The PDK used here is ASAP7 with modified .lib files: the timing, capacitance and power values were changed, while the .lef, .gds and wire RC files are unchanged. All results below are for the modified .lib, and differ from what the original PDK gives.

===== config.mk =====
export PLATFORM = asap7
export DESIGN_NAME = hazard_forward_controller
export DESIGN_NICKNAME = d
export VERILOG_FILES = /design/src/rtl/hazard_forward_controller.sv
export SDC_FILE = /design/constraint.sdc
export NUM_CORES = 1
export LEC_CHECK = 0
export BC_NLDM_LIB_FILES = /design/modified/asap7sc7p5t_AO_RVT_FF_nldm_211120.lib /design/modified/asap7sc7p5t_INVBUF_RVT_FF_nldm_220122.lib /design/modified/asap7sc7p5t_OA_RVT_FF_nldm_211120.lib /design/modified/asap7sc7p5t_SIMPLE_RVT_FF_nldm_211120.lib /design/modified/asap7sc7p5t_SEQ_RVT_FF_nldm_220123.lib
export BUFFER_PORTS_ARGS = -buffer_cell BUFx2_ASAP7_75t_R
export CORE_MARGIN = 2
export CORE_UTILIZATION = 48
export CORNER = BC
export CTS_CLUSTER_SIZE = 25
export DETAILED_ROUTE_END_ITERATION = 6
export PLACE_DENSITY_LB_ADDON = 0.05
export SYNTH_ARGS = -nofsm -noshare
export SYNTH_HDL_FRONTEND = slang
export SYNTH_SLANG_ARGS = --single-unit

===== constraint.sdc =====
# times in ps, capacitances in fF
create_clock -name clk -period 190 [get_ports clk]
set_input_delay 38 -clock clk [delete_from_list [all_inputs] [get_ports clk]]
set_output_delay 38 -clock clk [all_outputs]
set_load 10 [all_outputs]

===== src/rtl/hazard_forward_controller.sv =====
// Hazard controller for the 5-stage MIPS core: forwarding selects, load-use stalls, branch flushes.
// Optional performance counters are built when HAZ_PERF_CNT_EN is defined.
module hazard_forward_controller #(
   parameter int unsigned REG_ADDR_W = 5,
   parameter int unsigned CNT_W      = 16
) (
   input  logic                  clk,
   input  logic                  rst_n,
   input  logic                  id_valid,
   input  logic [REG_ADDR_W-1:0] id_rs,
   input  logic [REG_ADDR_W-1:0] id_rt,
   input  logic [REG_ADDR_W-1:0] id_dest,
   input  logic                  id_regwrite,
   input  logic                  id_memread,
   input  logic                  ex_branch_taken,
   output logic [1:0]            Ctrl_FwdA,
   output logic [1:0]            Ctrl_FwdB,
   output logic                  pc_write,
   output logic                  ifid_write,
   output logic                  idex_bubble,
   output logic                  flush_ifid,
   output logic [CNT_W-1:0]      stall_cnt,
   output logic [CNT_W-1:0]      flush_cnt
);

   typedef enum logic [1:0] {RUN, STALL, FLUSH} state_t;

   state_t                state_q, state_d;
   logic [REG_ADDR_W-1:0] ex_dest, mem_dest;
   logic                  ex_regwrite, ex_memread, mem_regwrite;
   logic                  haz, flush, stall, id_load;
   logic [1:0]            fwd_a_d, fwd_b_d;

   // EX/MEM is the most recent producer, so it wins over MEM/WB.
   function automatic logic [1:0] fwd_sel(input logic [REG_ADDR_W-1:0] src);
      if (ex_regwrite && (ex_dest != '0) && (ex_dest == src))
         return 2'd1;
      else if (mem_regwrite && (mem_dest != '0) && (mem_dest == src))
         return 2'd2;
      else
         return 2'd0;
   endfunction

   always_comb begin
      haz     = ex_memread && (ex_dest != '0) && id_valid &&
                ((ex_dest == id_rs) || (ex_dest == id_rt));
      flush   = ex_branch_taken;
      stall   = haz && !flush;
      id_load = id_valid && !haz && !flush;
      fwd_a_d = fwd_sel(id_rs);
      fwd_b_d = fwd_sel(id_rt);
   end

   always_comb begin
      pc_write    = !stall;
      ifid_write  = !stall;
      idex_bubble = rst_n && (haz || flush);
      flush_ifid  = ex_branch_taken;
   end

   always_comb begin
      state_d = state_q;
      unique case (state_q)
         RUN:     if (flush) state_d = FLUSH;
                  else if (haz) state_d = STALL;
         STALL:   state_d = flush ? FLUSH : RUN;
         FLUSH:   state_d = flush ? FLUSH : RUN;
         default: state_d = RUN;
      endcase
   end

   always_ff @(posedge clk or negedge rst_n) begin
      if (!rst_n) begin
         state_q      <= RUN;
         ex_dest      <= '0;
         ex_regwrite  <= 1'b0;
         ex_memread   <= 1'b0;
         mem_dest     <= '0;
         mem_regwrite <= 1'b0;
         Ctrl_FwdA    <= 2'd0;
         Ctrl_FwdB    <= 2'd0;
      end else begin
         state_q      <= state_d;
         mem_dest     <= ex_dest;
         mem_regwrite <= ex_regwrite;
         if (id_load) begin
            ex_dest     <= id_dest;
            ex_regwrite <= id_regwrite;
            ex_memread  <= id_memread;
            Ctrl_FwdA   <= fwd_a_d;
            Ctrl_FwdB   <= fwd_b_d;
         end else begin
            ex_dest     <= '0;
            ex_regwrite <= 1'b0;
            ex_memread  <= 1'b0;
            Ctrl_FwdA   <= 2'd0;
            Ctrl_FwdB   <= 2'd0;
         end
      end
   end

`ifdef HAZ_PERF_CNT_EN
   logic [CNT_W-1:0] stall_q, flush_q;

   always_ff @(posedge clk or negedge rst_n) begin
      if (!rst_n) begin
         stall_q <= '0;
         flush_q <= '0;
      end else begin
         if (stall && (stall_q != '1)) stall_q <= stall_q + CNT_W'(1);
         if (flush && (flush_q != '1)) flush_q <= flush_q + CNT_W'(1);
      end
   end

   assign stall_cnt = stall_q;
   assign flush_cnt = flush_q;
`else
   assign stall_cnt = '0;
   assign flush_cnt = '0;
`endif

endmodule


===== asap7_excerpts/config.mk =====
# From asap7/config.mk (excerpt)
# The design's config.mk overrides what is set with ?=.
export DONT_USE_CELLS          = *x1p*_ASAP7* *xp*_ASAP7*
export DONT_USE_CELLS          += SDF* ICG*
export IO_PLACER_H             ?= M4
export IO_PLACER_V             ?= M5
export PLACE_DENSITY ?= 0.60
export MIN_ROUTING_LAYER       ?= M2
export MIN_CLK_ROUTING_LAYER   ?= M4
export MAX_ROUTING_LAYER       ?= M7

===== asap7_excerpts/tech.lef =====
# From asap7/lef/asap7_tech_1x_201209.lef (excerpt)
LAYER M1
  TYPE ROUTING ;
  DIRECTION VERTICAL ;
  PITCH 0.036 ;
  WIDTH 0.018 ;
END M1
LAYER M2
  TYPE ROUTING ;
  DIRECTION HORIZONTAL ;
  WIDTH 0.018 ;
  PITCH 0.045 0.036 ;
END M2
LAYER M3
  TYPE ROUTING ;
  DIRECTION VERTICAL ;
  PITCH 0.036 ;
  WIDTH 0.018 ;
END M3
LAYER M4
  TYPE ROUTING ;
  DIRECTION HORIZONTAL ;
  PITCH 0.048 ;
  WIDTH 0.024 ;
END M4
LAYER M5
  TYPE ROUTING ;
  DIRECTION VERTICAL ;
  PITCH 0.048 ;
  WIDTH 0.024 ;
END M5
LAYER M6
  TYPE ROUTING ;
  DIRECTION HORIZONTAL ;
  PITCH 0.064 ;
  WIDTH 0.032 ;
END M6
LAYER M7
  TYPE ROUTING ;
  DIRECTION VERTICAL ;
  PITCH 0.064 ;
  WIDTH 0.032 ;
  TYPE ROUTING ;
  DIRECTION VERTICAL ;
END M7
# From asap7/lef/asap7sc7p5t_28_R_1x_220121a.lef (excerpt)
SITE asap7sc7p5t
  CLASS CORE ;
  SIZE 0.054 BY 0.270 ;
END asap7sc7p5t

===== asap7_excerpts/setRC.tcl =====
# From asap7/setRC.tcl (excerpt)
# kohm/um and fF/um, for estimates until the routed wires are extracted.
set_layer_rc -layer M2 -resistance 4.62311E-02 -capacitance 1.84542E-01
set_layer_rc -layer M3 -resistance 3.63251E-02 -capacitance 1.53955E-01
set_layer_rc -layer M4 -resistance 2.03083E-02 -capacitance 1.89434E-01
set_layer_rc -layer M5 -resistance 1.93005E-02 -capacitance 1.71593E-01
set_layer_rc -layer M6 -resistance 1.18619E-02 -capacitance 1.76146E-01
set_layer_rc -layer M7 -resistance 1.25311E-02 -capacitance 1.47030E-01
set_wire_rc -signal -resistance 3.23151E-02 -capacitance 1.73323E-01
set_wire_rc -clock -resistance 5.13971E-02 -capacitance 1.44549E-01

===== asap7_excerpts/modified/cells.lib =====
/* Modified .lib (not the original ASAP7 values) */
/* An excerpt, not the whole library; the values are the modified ones that the flow read. It holds,
   for a selection of cell families, the type with the most total area after synthesis of run 1. It
   also covers part of the worst setup path after layout of run 1. Some of that path's arcs have
   their delay table, with only the index points near the path's slews and loads. The other tables
   are samples, cut to their first index points. All files have the units and conditions of the
   first. Other cells, attributes and tables are omitted. */
/* /design/modified/asap7sc7p5t_AO_RVT_FF_nldm_211120.lib (modified) */
library (asap7sc7p5t_AO_RVT_FF_nldm_211120) {
  delay_model : table_lookup;
  capacitive_load_unit (1,ff);
  leakage_power_unit : "1pW";
  time_unit : "1ps";
  voltage_unit : "1V";
  nom_voltage : 0.77;
  lu_table_template (delay_template_7x7_x1) {
    variable_1 : input_net_transition;
    variable_2 : total_output_net_capacitance;
  }
  cell (AOI21x1_ASAP7_75t_R) {
    area : 0.11664;
    leakage_power () {
      value : 38.7804;
    }
    pin (Y) {
      direction : output;
      function : "(!A1 * !B) + (!A2 * !B)";
      timing () {
        related_pin : "A1";
        timing_sense : negative_unate;
        timing_type : combinational;
        cell_rise (delay_template_7x7_x1) {
          index_1 ("5, 10");
          index_2 ("0.36, 0.72, 1.44");
          values ( \
            "6.50527, 7.63476, 9.78684", \
            "7.5301, 8.78575, 10.9751" \
          );
        }
      }
    }
    pin (A1) {
      direction : input;
      capacitance : 1.31418;
    }
    pin (A2) {
      direction : input;
      capacitance : 1.15516;
    }
    pin (B) {
      direction : input;
      capacitance : 1.31612;
    }
  }
}
/* /design/modified/asap7sc7p5t_INVBUF_RVT_FF_nldm_220122.lib (modified) */
library (asap7sc7p5t_INVBUF_RVT_FF_nldm_211120) {
  lu_table_template (delay_template_7x7_x1) {
    variable_1 : input_net_transition;
    variable_2 : total_output_net_capacitance;
  }
  power_lut_template (power_template_7x7_x1) {
    variable_1 : input_transition_time;
    variable_2 : total_output_net_capacitance;
  }
  cell (BUFx12f_ASAP7_75t_R) {
    area : 0.26244;
    pin (Y) {
      direction : output;
      function : "A";
      timing () {
        related_pin : "A";
        timing_sense : positive_unate;
        timing_type : combinational;
        cell_fall (delay_template_7x7_x1) {
          index_1 ("10, 20");
          index_2 ("5.76, 11.52");
          values ( \
            "15.933, 17.9434", \
            "19.3944, 21.4204" \
          );
        }
      }
    }
    pin (A) {
      direction : input;
      capacitance : 2.44564;
    }
  }
  cell (BUFx2_ASAP7_75t_R) {
    area : 0.0729;
    leakage_power () {
      value : 46.9684;
    }
    pin (Y) {
      direction : output;
      function : "A";
      internal_power () {
        related_pin : "A";
        rise_power (power_template_7x7_x1) {
          index_1 ("5, 10, 20");
          index_2 ("1.44, 2.88, 5.76");
          values ( \
            "0.261356, 0.273283, 0.285942", \
            "0.253533, 0.263919, 0.27597", \
            "0.246891, 0.254147, 0.260602" \
          );
        }
      }
    }
    pin (A) {
      direction : input;
      capacitance : 0.542419;
    }
  }
  cell (INVx1_ASAP7_75t_R) {
    area : 0.04374;
    leakage_power () {
      value : 13.6988;
    }
    pin (Y) {
      direction : output;
      function : "!A";
      timing () {
        related_pin : "A";
        timing_sense : negative_unate;
        timing_type : combinational;
        cell_rise (delay_template_7x7_x1) {
          index_1 ("5, 10");
          index_2 ("0.72, 1.44");
          values ( \
            "4.53029, 6.25288", \
            "5.8195, 7.71972" \
          );
        }
      }
    }
    pin (A) {
      direction : input;
      capacitance : 0.854645;
    }
  }
}
/* /design/modified/asap7sc7p5t_OA_RVT_FF_nldm_211120.lib (modified) */
library (asap7sc7p5t_OA_RVT_FF_nldm_211120) {
  lu_table_template (delay_template_7x7_x1) {
    variable_1 : input_net_transition;
    variable_2 : total_output_net_capacitance;
  }
  cell (OAI21x1_ASAP7_75t_R) {
    area : 0.11664;
    leakage_power () {
      value : 38.4613;
    }
    pin (Y) {
      direction : output;
      function : "(!A1 * !A2) + (!B)";
      timing () {
        related_pin : "A1";
        timing_sense : negative_unate;
        timing_type : combinational;
        cell_fall (delay_template_7x7_x1) {
          index_1 ("10, 20, 40");
          index_2 ("2.88, 5.76");
          values ( \
            "14.4778, 21.9895", \
            "16.6807, 24.4523", \
            "19.9286, 28.8966" \
          );
        }
      }
    }
    pin (A1) {
      direction : input;
      capacitance : 1.52423;
    }
    pin (A2) {
      direction : input;
      capacitance : 1.32707;
    }
    pin (B) {
      direction : input;
      capacitance : 1.69603;
    }
  }
}
/* /design/modified/asap7sc7p5t_SIMPLE_RVT_FF_nldm_211120.lib (modified) */
library (asap7sc7p5t_SIMPLE_RVT_FF_nldm_250407) {
  lu_table_template (delay_template_7x7) {
    variable_1 : input_net_transition;
    variable_2 : total_output_net_capacitance;
  }
  power_lut_template (power_template_7x7) {
    variable_1 : input_transition_time;
    variable_2 : total_output_net_capacitance;
  }
  cell (AND5x2_ASAP7_75t_R) {
    area : 0.2916;
    cell_leakage_power : 57.4102;
    leakage_power () {
      value : 57.4102;
    }
    pin (Y) {
      direction : output;
      function : "(A * B * C * D * E)";
      timing () {
        related_pin : "E";
        timing_sense : positive_unate;
        timing_type : combinational;
        cell_rise (delay_template_7x7) {
          index_1 ("5, 10");
          index_2 ("5.76, 11.52");
          values ( \
            "26.5662, 33.2904", \
            "27.171, 33.8978" \
          );
        }
      }
    }
    pin (A) {
      direction : input;
      capacitance : 0.967101;
    }
    pin (B) {
      direction : input;
      capacitance : 0.924354;
    }
    pin (C) {
      direction : input;
      capacitance : 0.952647;
    }
    pin (D) {
      direction : input;
      capacitance : 0.92301;
    }
    pin (E) {
      direction : input;
      capacitance : 0.912579;
    }
  }
  cell (NAND2x1_ASAP7_75t_R) {
    area : 0.08748;
    cell_leakage_power : 27.7487;
    leakage_power () {
      value : 27.7487;
    }
    pin (Y) {
      direction : output;
      function : "(!A) + (!B)";
      timing () {
        related_pin : "A";
        timing_sense : negative_unate;
        timing_type : combinational;
        cell_rise (delay_template_7x7) {
          index_1 ("5, 10, 20");
          index_2 ("0.72, 1.44");
          values ( \
            "10.0814, 12.6844", \
            "12.2122, 14.8307", \
            "15.9826, 19.0982" \
          );
        }
      }
    }
    pin (A) {
      direction : input;
      capacitance : 0.981872;
    }
    pin (B) {
      direction : input;
      capacitance : 0.9833;
    }
  }
  cell (NOR3x2_ASAP7_75t_R) {
    area : 0.2916;
    cell_leakage_power : 48.4866;
    leakage_power () {
      value : 48.4866;
    }
    pin (Y) {
      direction : output;
      function : "(!A * !B * !C)";
      timing () {
        related_pin : "A";
        timing_sense : negative_unate;
        timing_type : combinational;
        cell_rise (delay_template_7x7) {
          index_1 ("5, 10, 20");
          index_2 ("1.44, 2.88, 5.76");
          values ( \
            "7.24057, 9.42995, 13.6106", \
            "8.68871, 10.8881, 15.088", \
            "10.5156, 13.4024, 18.1744" \
          );
        }
      }
    }
    pin (A) {
      direction : input;
      capacitance : 3.74161;
    }
    pin (B) {
      direction : input;
      capacitance : 3.65772;
    }
    pin (C) {
      direction : input;
      capacitance : 3.39513;
    }
  }
  cell (OR2x4_ASAP7_75t_R) {
    area : 0.11664;
    cell_leakage_power : 96.9186;
    leakage_power () {
      value : 96.9186;
    }
    pin (Y) {
      direction : output;
      function : "(A) + (B)";
    }
    pin (A) {
      direction : input;
      capacitance : 0.515714;
    }
    pin (B) {
      direction : input;
      capacitance : 0.514731;
    }
  }
  cell (OR2x6_ASAP7_75t_R) {
    area : 0.17496;
    pin (Y) {
      direction : output;
      function : "(A) + (B)";
      timing () {
        related_pin : "B";
        timing_sense : positive_unate;
        timing_type : combinational;
        cell_fall (delay_template_7x7) {
          index_1 ("20, 40");
          index_2 ("2.88, 5.76");
          values ( \
            "22.7852, 24.8793", \
            "26.7697, 28.9241" \
          );
        }
      }
    }
    pin (A) {
      direction : input;
      capacitance : 1.00166;
    }
    pin (B) {
      direction : input;
      capacitance : 0.997389;
    }
  }
  cell (TIEHIx1_ASAP7_75t_R) {
    area : 0.04374;
    cell_leakage_power : 0.691877;
    leakage_power () {
      value : 0.691877;
    }
    pin (H) {
      direction : output;
      function : "1";
    }
  }
  cell (XOR2x2_ASAP7_75t_R) {
    area : 0.16038;
    cell_leakage_power : 118.29;
    leakage_power () {
      value : 118.29;
    }
    pin (Y) {
      direction : output;
      function : "(A * !B) + (!A * B)";
      timing () {
        related_pin : "A";
        timing_sense : non_unate;
        timing_type : combinational;
        cell_rise (delay_template_7x7) {
          index_1 ("20, 40, 80");
          index_2 ("1.44, 2.88");
          values ( \
            "18.7372, 20.5278", \
            "21.3442, 23.1207", \
            "25.1682, 26.9495" \
          );
        }
      }
      internal_power () {
        related_pin : "B";
        rise_power (power_template_7x7) {
          index_1 ("5, 10");
          index_2 ("1.44, 2.88");
          values ( \
            "1.73276, 1.75086", \
            "1.71636, 1.73811" \
          );
        }
      }
    }
    pin (A) {
      direction : input;
      capacitance : 0.906202;
    }
    pin (B) {
      direction : input;
      capacitance : 0.984383;
    }
  }
}
/* /design/modified/asap7sc7p5t_SEQ_RVT_FF_nldm_220123.lib (modified) */
library (asap7sc7p5t_SEQ_RVT_FF_nldm_220123) {
  lu_table_template (delay_template_7x7) {
    variable_1 : input_net_transition;
    variable_2 : total_output_net_capacitance;
  }
  power_lut_template (passive_power_template_7x1) {
    variable_1 : input_transition_time;
  }
  cell (DFFASRHQNx1_ASAP7_75t_R) {
    area : 0.37908;
    leakage_power () {
      value : 125.843;
    }
    pin (QN) {
      direction : output;
      function : "IQN";
      timing () {
        related_pin : "CLK";
        timing_sense : non_unate;
        timing_type : rising_edge;
        cell_fall (delay_template_7x7) {
          index_1 ("10, 20, 40");
          index_2 ("1.44, 2.88, 5.76");
          values ( \
            "37.7801, 43.465, 52.1324", \
            "40.2965, 45.9892, 54.657", \
            "44.0286, 49.713, 58.3879" \
          );
        }
      }
    }
    pin (CLK) {
      direction : input;
      capacitance : 0.4629;
      internal_power () {
        when : "(!D * !RESETN * !SETN * !QN)";
        rise_power (passive_power_template_7x1) {
          index_1 ("5, 10");
          values ( \
            "0.35457, 0.34944" \
          );
        }
      }
    }
    pin (D) {
      direction : input;
      capacitance : 0.573555;
    }
    pin (RESETN) {
      direction : input;
      capacitance : 0.738676;
    }
    pin (SETN) {
      direction : input;
      capacitance : 1.0713;
    }
    ff (IQN,IQNN) {
      clear : "!SETN";
      clocked_on : "CLK";
      next_state : "!D";
      preset : "!RESETN";
    }
  }
}

# results with the modified .lib
; ---- The excerpt's cells in the synthesized netlist of run 1
[synth_cell_usage]
columns = lib_cell, n, area_um2
row1 = DFFASRHQNx1, 17, 6.444
row2 = BUFx2, 35, 2.552
row3 = XOR2x2, 15, 2.406
row4 = AND5x2, 3, 0.875
row5 = INVx1, 13, 0.569
row6 = NOR3x2, 1, 0.292
row7 = AOI21x1, 2, 0.233
row8 = OAI21x1, 1, 0.117
row9 = OR2x4, 1, 0.117
row10 = NAND2x1, 1, 0.087
row11 = TIEHIx1, 1, 0.044
row12 = types not in the excerpt (9), 24, 2.683
row13 = all cells, 114, 16.417

; ---- Slew, load and delay along the final worst setup path of run 1
; With extracted wires. A load is pins plus wire; the timer also models wire resistance, so a delay can differ from the table's value at that load.
[layout_launch]
kind = register -> output
launch_clock_arrival_ps = 36.8
[layout_arcs]
columns = lib_cell, arc, edge_in_out, wire_delay_in_ps, input_slew_ps, fanout, output_load_fF, cell_delay_ps, t_out_ps
row1 = DFFASRHQNx1, CLK to QN, rise to fall, 0.0, 23.5, 4, 4.41, 51.1, 87.9
row2 = XOR2x2, A to Y, fall to rise, 0.3, 32.4, 1, 1.23, 20.1, 108.3
row3 = AND5x2, E to Y, rise to rise, 0.1, 5.9, 2, 2.52, 22.8, 131.3
row4 = OAI21x1, A1 to Y, rise to fall, 0.3, 11.2, 3, 3.00, 14.9, 146.5
row5 = OR2x6, B to Y, fall to fall, 0.3, 24.7, 2, 4.98, 25.1, 171.9
row6 = BUFx12f, A to Y, fall to fall, 0.3, 10.8, 1, 10.25, 17.1, 189.3
[layout_capture]
arrival_time_ps = 190.7
required_time_ps = 152.0
slack_ps = -38.7

# results with the modified .lib
==> results.sh, run 1 <==
export IMPL_status="complete, but fails checks"
export IMPL_violations="negative setup slack"
export IMPL_synth_xor_area_share=0.195
export IMPL_path_clk_slew_ps=24
export IMPL_crit_path_end_kind="output port"
export IMPL_drt_first_iter_violations=6
export IMPL_ys_seq_area_frac=0.393
export IMPL_switchingPower_w=0.000124
export IMPL_maxCapViolCount=0
export IMPL_yosysUniqueCellTypes=20
export IMPL_die_area_um2=97.0
export IMPL_peakVddDrop_uv=8930
export IMPL_clockRootBuffer="BUFx2"
export IMPL_gp_congestion=0.502
export IMPL_drive_above_1_share=0.445
export IMPL_synthCells=114
export IMPL_routed_via_count=1021
export IMPL_antenna_cells=0
export IMPL_fin_crit_sh=1.20
export IMPL_setup_ws_ps=-38.7
export IMPL_finalInstanceArea_um2=21.4
export IMPL_rsz0062_at_grt="true"
export IMPL_drtPass1Iterations=2
export IMPL_setup_violations_final=3
export IMPL_fp_dieW_um=9.85
export IMPL_startpoint_type="flop"
export IMPL_cts_tree="done"
export IMPL_tightest_slew_ps=41.1
export IMPL_power_leakage_nw=6.95
export IMPL_route_detailed_drc=0
export IMPL_finalCriticalPeriod_ps=229
export IMPL_synth_comb_area_leader="buffers and inverters"
export IMPL_clockBufferDepth=2
export IMPL_critPathKind="reg -> out"
export IMPL_slew_violations=0
export IMPL_synth_area_per_cell_um2=0.144
export IMPL_synthesis_area_um2=16.4
export IMPL_wl_per_cell_um=1.56
export IMPL_yosysTopAreaCell="DFFASRHQNx1"
export IMPL_hold_viol_final=0
export IMPL_hp_start="id_memread"
export IMPL_p_seq_frac=0.290
export IMPL_grt_pass1_vias=1011
export IMPL_max_slew_margin_rel=0.871
export IMPL_synth_compound_area_frac=0.0213
export IMPL_min_to="ex_memread"
export IMPL_place_area_um2=20.4
export IMPL_crit_path_start="ex_dest[1]"
export IMPL_detail_route_vias_per_cell=4.75
export IMPL_synth_most_common_cell="BUFx2"
export IMPL_r2r_start="ex_dest[1]"
export IMPL_grt_use_total=0.0420
export IMPL_io_buffers=28
export IMPL_grt_pass1_wl_um=517
export IMPL_reg2reg_depth=5
export IMPL_htreeDepth=1
export IMPL_min_delay_path_depth=2
export IMPL_async_flop_share=1.00
export IMPL_clock_skew_final_ps=2.60
export IMPL_cts_sinks=17
export IMPL_numCtsBuffers=3
export IMPL_p_sw_frac=0.376
export IMPL_dp_hpwl_um=304
export IMPL_ant_nets=0
export IMPL_fmax_mhz=4370
export IMPL_ys_seq_elements=17
export IMPL_placementRows=21
export IMPL_reg2reg_slack_ps=24
export IMPL_floorplan_die_height_um=9.85
export IMPL_grt_ovfl_total=0
export IMPL_synth_ff_type="DFFASRHQNx1"
export IMPL_final_nets=195
export IMPL_core_area_um2=32.8
export IMPL_dp_worst_setup_slack_ps=-10.1
export IMPL_cellPowerDensity_mw_per_mm2=15500
export IMPL_worstPathMaxFanout=4
export IMPL_cp_data_required_time_ps=152
export IMPL_synth_adder_area_share=0
export IMPL_synth_common_cells="BUFx2 (35), DFFASRHQNx1 (17), XOR2x2 (15), INVx1 (13), AND3x1 (7)"
export IMPL_combPwrFrac=0.389
export IMPL_clock_latency_ps=37
export IMPL_yosysWarnings=1
export IMPL_intPower_w=0.000207
export IMPL_synth_area_leaders="DFFASRHQNx1 (39%), BUFx2 (16%), XOR2x2 (15%)"
export IMPL_ioPinCount=61
export IMPL_min_path_type="in -> reg"
export IMPL_synth_top_area_share=0.393
export IMPL_area_growth_pct=30.4
export IMPL_grt_max_degree=18
export IMPL_clkPwrFrac=0.322
export IMPL_reg2reg_to="Ctrl_FwdA[1]"
export IMPL_initial_utilization=0.501
export IMPL_arrival_ps=191
export IMPL_drt_wl_total_um=335
export IMPL_synth_simple_area_share=0.187
[final cells by class]
type | count | area (um2)
multi-input combinational | 46 | 6.68
timing repair buffer | 44 | 3.89
inverter | 13 | 0.569
clock buffer | 4 | 0.452
sequential | 17 | 6.44
tap | 42 | 1.22
fill | 185 | 11.4
tie | 49 | 2.14
[cells by family after synthesis]
logic type / count (synthesis)
DFF: 17
and+or+nand+nor: 23
xor gates and xnor gates: 20
buffers and inverters: 49
other: 2
AOI/OAI and AO/OA: 3
[cell usage in the layout, fill, tap and decap left out, types with 2 or more instances in the layout]
cell / n
AND4x2: 3
NOR2x1: 2
BUFx3: 16
TIELOx1: 32
AND5x1: 3
BUFx12f: 2
INVx1: 13
AND3x1: 7
XNOR2x2: 5
BUFx2: 28
XOR2x2: 15
DFFASRHQNx1: 17
AND5x2: 3
TIEHIx1: 17
AOI21x1: 2
[critical path: stages, from the launching register on]
cell	delay [ps]
DFFASRHQNx1	51
XOR2x2	20
AND5x2	23
OAI21x1	15
OR2x6	25
BUFx12f	17
[repair_timing]
action	4_1_cts	5_1_grt
setup buffers	1	0
cloned	0	0
pin swaps	8	6
hold buffers	0	0
setup endpoints to repair	3	3
gates resized for setup	11	0
[sequential cells by signal (all words and copies together), names as in the netlist]
name,cells
Ctrl_FwdA,2
Ctrl_FwdB,2
ex_dest,5
ex_memread,1
ex_regwrite,1
mem_dest,5
mem_regwrite,1
[per-stage QoR]
| stage | util | hold WS, ps | instances | total power (W) | TNS (ps) |
|---|---|---|---|---|---|
| after floorplan | - | 22.8 | 161 | 0.000215 | -10.9 |
| after global placement | 0.623 | 34.0 | 210 | 0.000225 | -20.1 |
| after detailed placement | 0.623 | 34.2 | 210 | 0.000225 | -20.5 |
| after CTS | 0.653 | 6.15 | 215 | 0.000332 | -112 |
| after global routing | 0.653 | 4.33 | 215 | 0.000341 | -125 |
| final | 0.653 | 6.65 | 215 | 0.000331 | -109 |
[routing by layer]
| layer | wire length [um] | up-vias | share of wire | GRT usage |
|---|---|---|---|---|
| M1 | - | 396 | - | - |
| M2 | 113 | 511 | 0.34 | 0.0731 |
| M3 | 161 | 77 | 0.48 | 0.0867 |
| M4 | 36 | 37 | 0.11 | 0.0264 |
| M5 | 23 | 0 | 0.069 | 0.0193 |
| M6 | 0 | 0 | 0 | 0 |
| M7 | 0 | - | 0 | 0 |
[worst max path at each step]
| stage | depth (start not counted) | to |
|---|---|---|
| floorplan | 5 | idex_bubble |
| global placement | 6 | pc_write |
| detailed placement | 6 | pc_write |
| CTS | 5 | pc_write |
| global route | 5 | ifid_write |
| finish | 5 | ifid_write |
[power groups by stage]
stage,Combinational [W],Sequential [W],Clock (W)
CTS,0.000128,0.0000961,0.000108
global route,0.000132,0.0000965,0.000112
finish,0.000129,0.0000960,0.000107
global placement,0.000126,0.0000989,0
detailed placement,0.000126,0.0000990,0
floorplan,0.000116,0.0000982,0
Power figures use the tool's default switching activity.
==> inputs of run 2 (changes only) <==
--- a/config.mk
+++ b/config.mk
@@ -13,6 +13,7 @@
 export CTS_CLUSTER_SIZE = 25
 export DETAILED_ROUTE_END_ITERATION = 6
 export PLACE_DENSITY_LB_ADDON = 0.05
+export REMOVE_ABC_BUFFERS = 1
 export SYNTH_ARGS = -nofsm -noshare
 export SYNTH_HDL_FRONTEND = slang
 export SYNTH_SLANG_ARGS = --single-unit
# results with the modified .lib
==> results.sh, run 2 (synthesis results as in run 1) <==
export IMPL_floorplan_die_height_um=9.85
export IMPL_fmax_mhz=4270
export IMPL_min_path_type="in -> reg"
export IMPL_layout_common_cells="TIELOx1 (32), BUFx2 (29), BUFx3 (21)"
export IMPL_detail_route_vias_per_cell=4.78
export IMPL_grt_use_total=0.0436
export IMPL_clock_skew_final_ps=2.45
export IMPL_gp_congestion=0.531
export IMPL_dp_worst_setup_slack_ps=-15.3
export IMPL_htreeDepth=1
export IMPL_peakVddDrop_uv=7120
export IMPL_path_clk_slew_ps=23
export IMPL_worstPathMaxFanout=4
export IMPL_mostFrequentLayoutCell="TIELOx1"
export IMPL_io_buffers=28
export IMPL_grt_pass1_wl_um=542
export IMPL_die_area_um2=97.0
export IMPL_finalInstanceArea_um2=21.5
export IMPL_cts_hold_buf=0
export IMPL_startpoint_type="flop"
export IMPL_numCtsBuffers=3
export IMPL_drive_above_1_share=0.461
export IMPL_route_detailed_drc=0
export IMPL_crit_path_end_kind="output port"
export IMPL_final_nets=200
export IMPL_area_growth_pct=31.0
export IMPL_dp_cells=210
export IMPL_maxCapViolCount=0
export IMPL_grt_max_degree=18
export IMPL_cts_sinks=17
export IMPL_setup_violations_final=3
export IMPL_core_area_um2=32.8
export IMPL_fin_crit_sh=1.23
export IMPL_slew_violations=0
export IMPL_cts_tree="done"
export IMPL_power_leakage_nw=7.06
export IMPL_ioPinCount=61
export IMPL_wl_per_cell_um=1.55
export IMPL_drtPass1Iterations=2
export IMPL_finish_utilization=0.656
export IMPL_finalCriticalPeriod_ps=234
export IMPL_hold_viol_final=0
export IMPL_status="complete, but fails checks"
export IMPL_critPathKind="reg -> out"
export IMPL_cp_data_required_time_ps=152
export IMPL_setup_ws_ps=-44.2
export IMPL_place_area_um2=20.4
export IMPL_fp_dieW_um=9.85
export IMPL_routed_via_count=1051
export IMPL_violations="negative setup slack"
export IMPL_ant_nets=0
export IMPL_rsz0062_at_grt="true"
export IMPL_max_slew_margin_rel=0.869
export IMPL_placementRows=21
export IMPL_reg_top3="ex_dest x5, mem_dest x5"
export IMPL_drt_first_iter_violations=4
export IMPL_dp_hpwl_um=308
export IMPL_clockRootBuffer="BUFx2"
export IMPL_cellPowerDensity_mw_per_mm2=13800
export IMPL_antenna_cells=0
export IMPL_tightest_slew_ps=42.0
export IMPL_initial_utilization=0.501
export IMPL_clockBufferDepth=2
export IMPL_drt_wl_total_um=340
export IMPL_arrival_ps=196
export IMPL_grt_ovfl_total=0
export IMPL_grt_pass1_vias=1079
export IMPL_clock_latency_ps=37
export IMPL_instances_no_fill=220
run 2: repair_timing:
action | in CTS | in global routing
setup buffers | 1 | 5
endpoints found under the setup margin | 3 | 3
endpoints found under the hold margin | 0 | 0
gates resized for setup | 10 | 0
pin swaps | 6 | 7
run 2: metal layers:
layer / vias up / GRT usage / wire [um] / share of wire
M3: 83 / 0.0821 / 146 / 0.43
M1: 406 / - / - / -
M2: 532 / 0.0804 / 121 / 0.36
M6: 0 / 0 / 0 / 0
M7: - / 0 / 0 / 0
M4: 30 / 0.0289 / 41 / 0.12
M5: 0 / 0.0239 / 30 / 0.088
run 2: worst max-delay path, cell delays in order, from the launching register on:
cell and delay [ps]:
DFFASRHQNx1 50, XOR2x2 20, AND5x2 23, OAI21x1 13, BUFx3 20, AOI21x1 11, BUFx6f 20
run 2: path summary, 6_finish.rpt:
kind	start	endpoint	slack [ps]	depth (start not counted)
max	ex_dest[0]	idex_bubble	-44	6
max in group asynchronous	rst_n	mem_dest[3]	159	2
max reg2reg	ex_dest[2]	Ctrl_FwdA[1]	8	7
min	id_dest[3]	ex_dest[3]	7	2
min reg2reg	ex_regwrite	mem_regwrite	34	1
min in group asynchronous	rst_n	mem_dest[0]	19	2
run 2: area by class of cell:
type | instances | area, um2
clock buffers | 4 | 0.292
fillers | 188 | 11.3
inverters | 13 | 0.569
multi-input cells | 46 | 6.62
flip-flops and latches | 17 | 6.44
well taps | 42 | 1.22
tie cells | 49 | 2.14
repair buffers | 49 | 4.21
run 2: report_power, final:
part,internal (W),switching [W],leakage [nW]
logic,0.0000505,0.0000788,5.81
registers,0.0000909,0.00000502,1.16
clock network,0.0000325,0.0000383,0.0939
total,0.000174,0.000122,7.06
run 2: metrics by stage:
| step | total power [W] | setup TNS [ps] | hold WS (ps) |
|---|---|---|---|
| after floorplan | 0.000195 | -32.9 | 22.8 |
| after global placement | 0.000223 | -39.0 | 34.4 |
| after detailed placement | 0.000224 | -40.4 | 34.1 |
| after CTS | 0.000295 | -131 | 6.50 |
| after global routing | 0.000307 | -147 | 4.68 |
| final | 0.000296 | -127 | 7.28 |
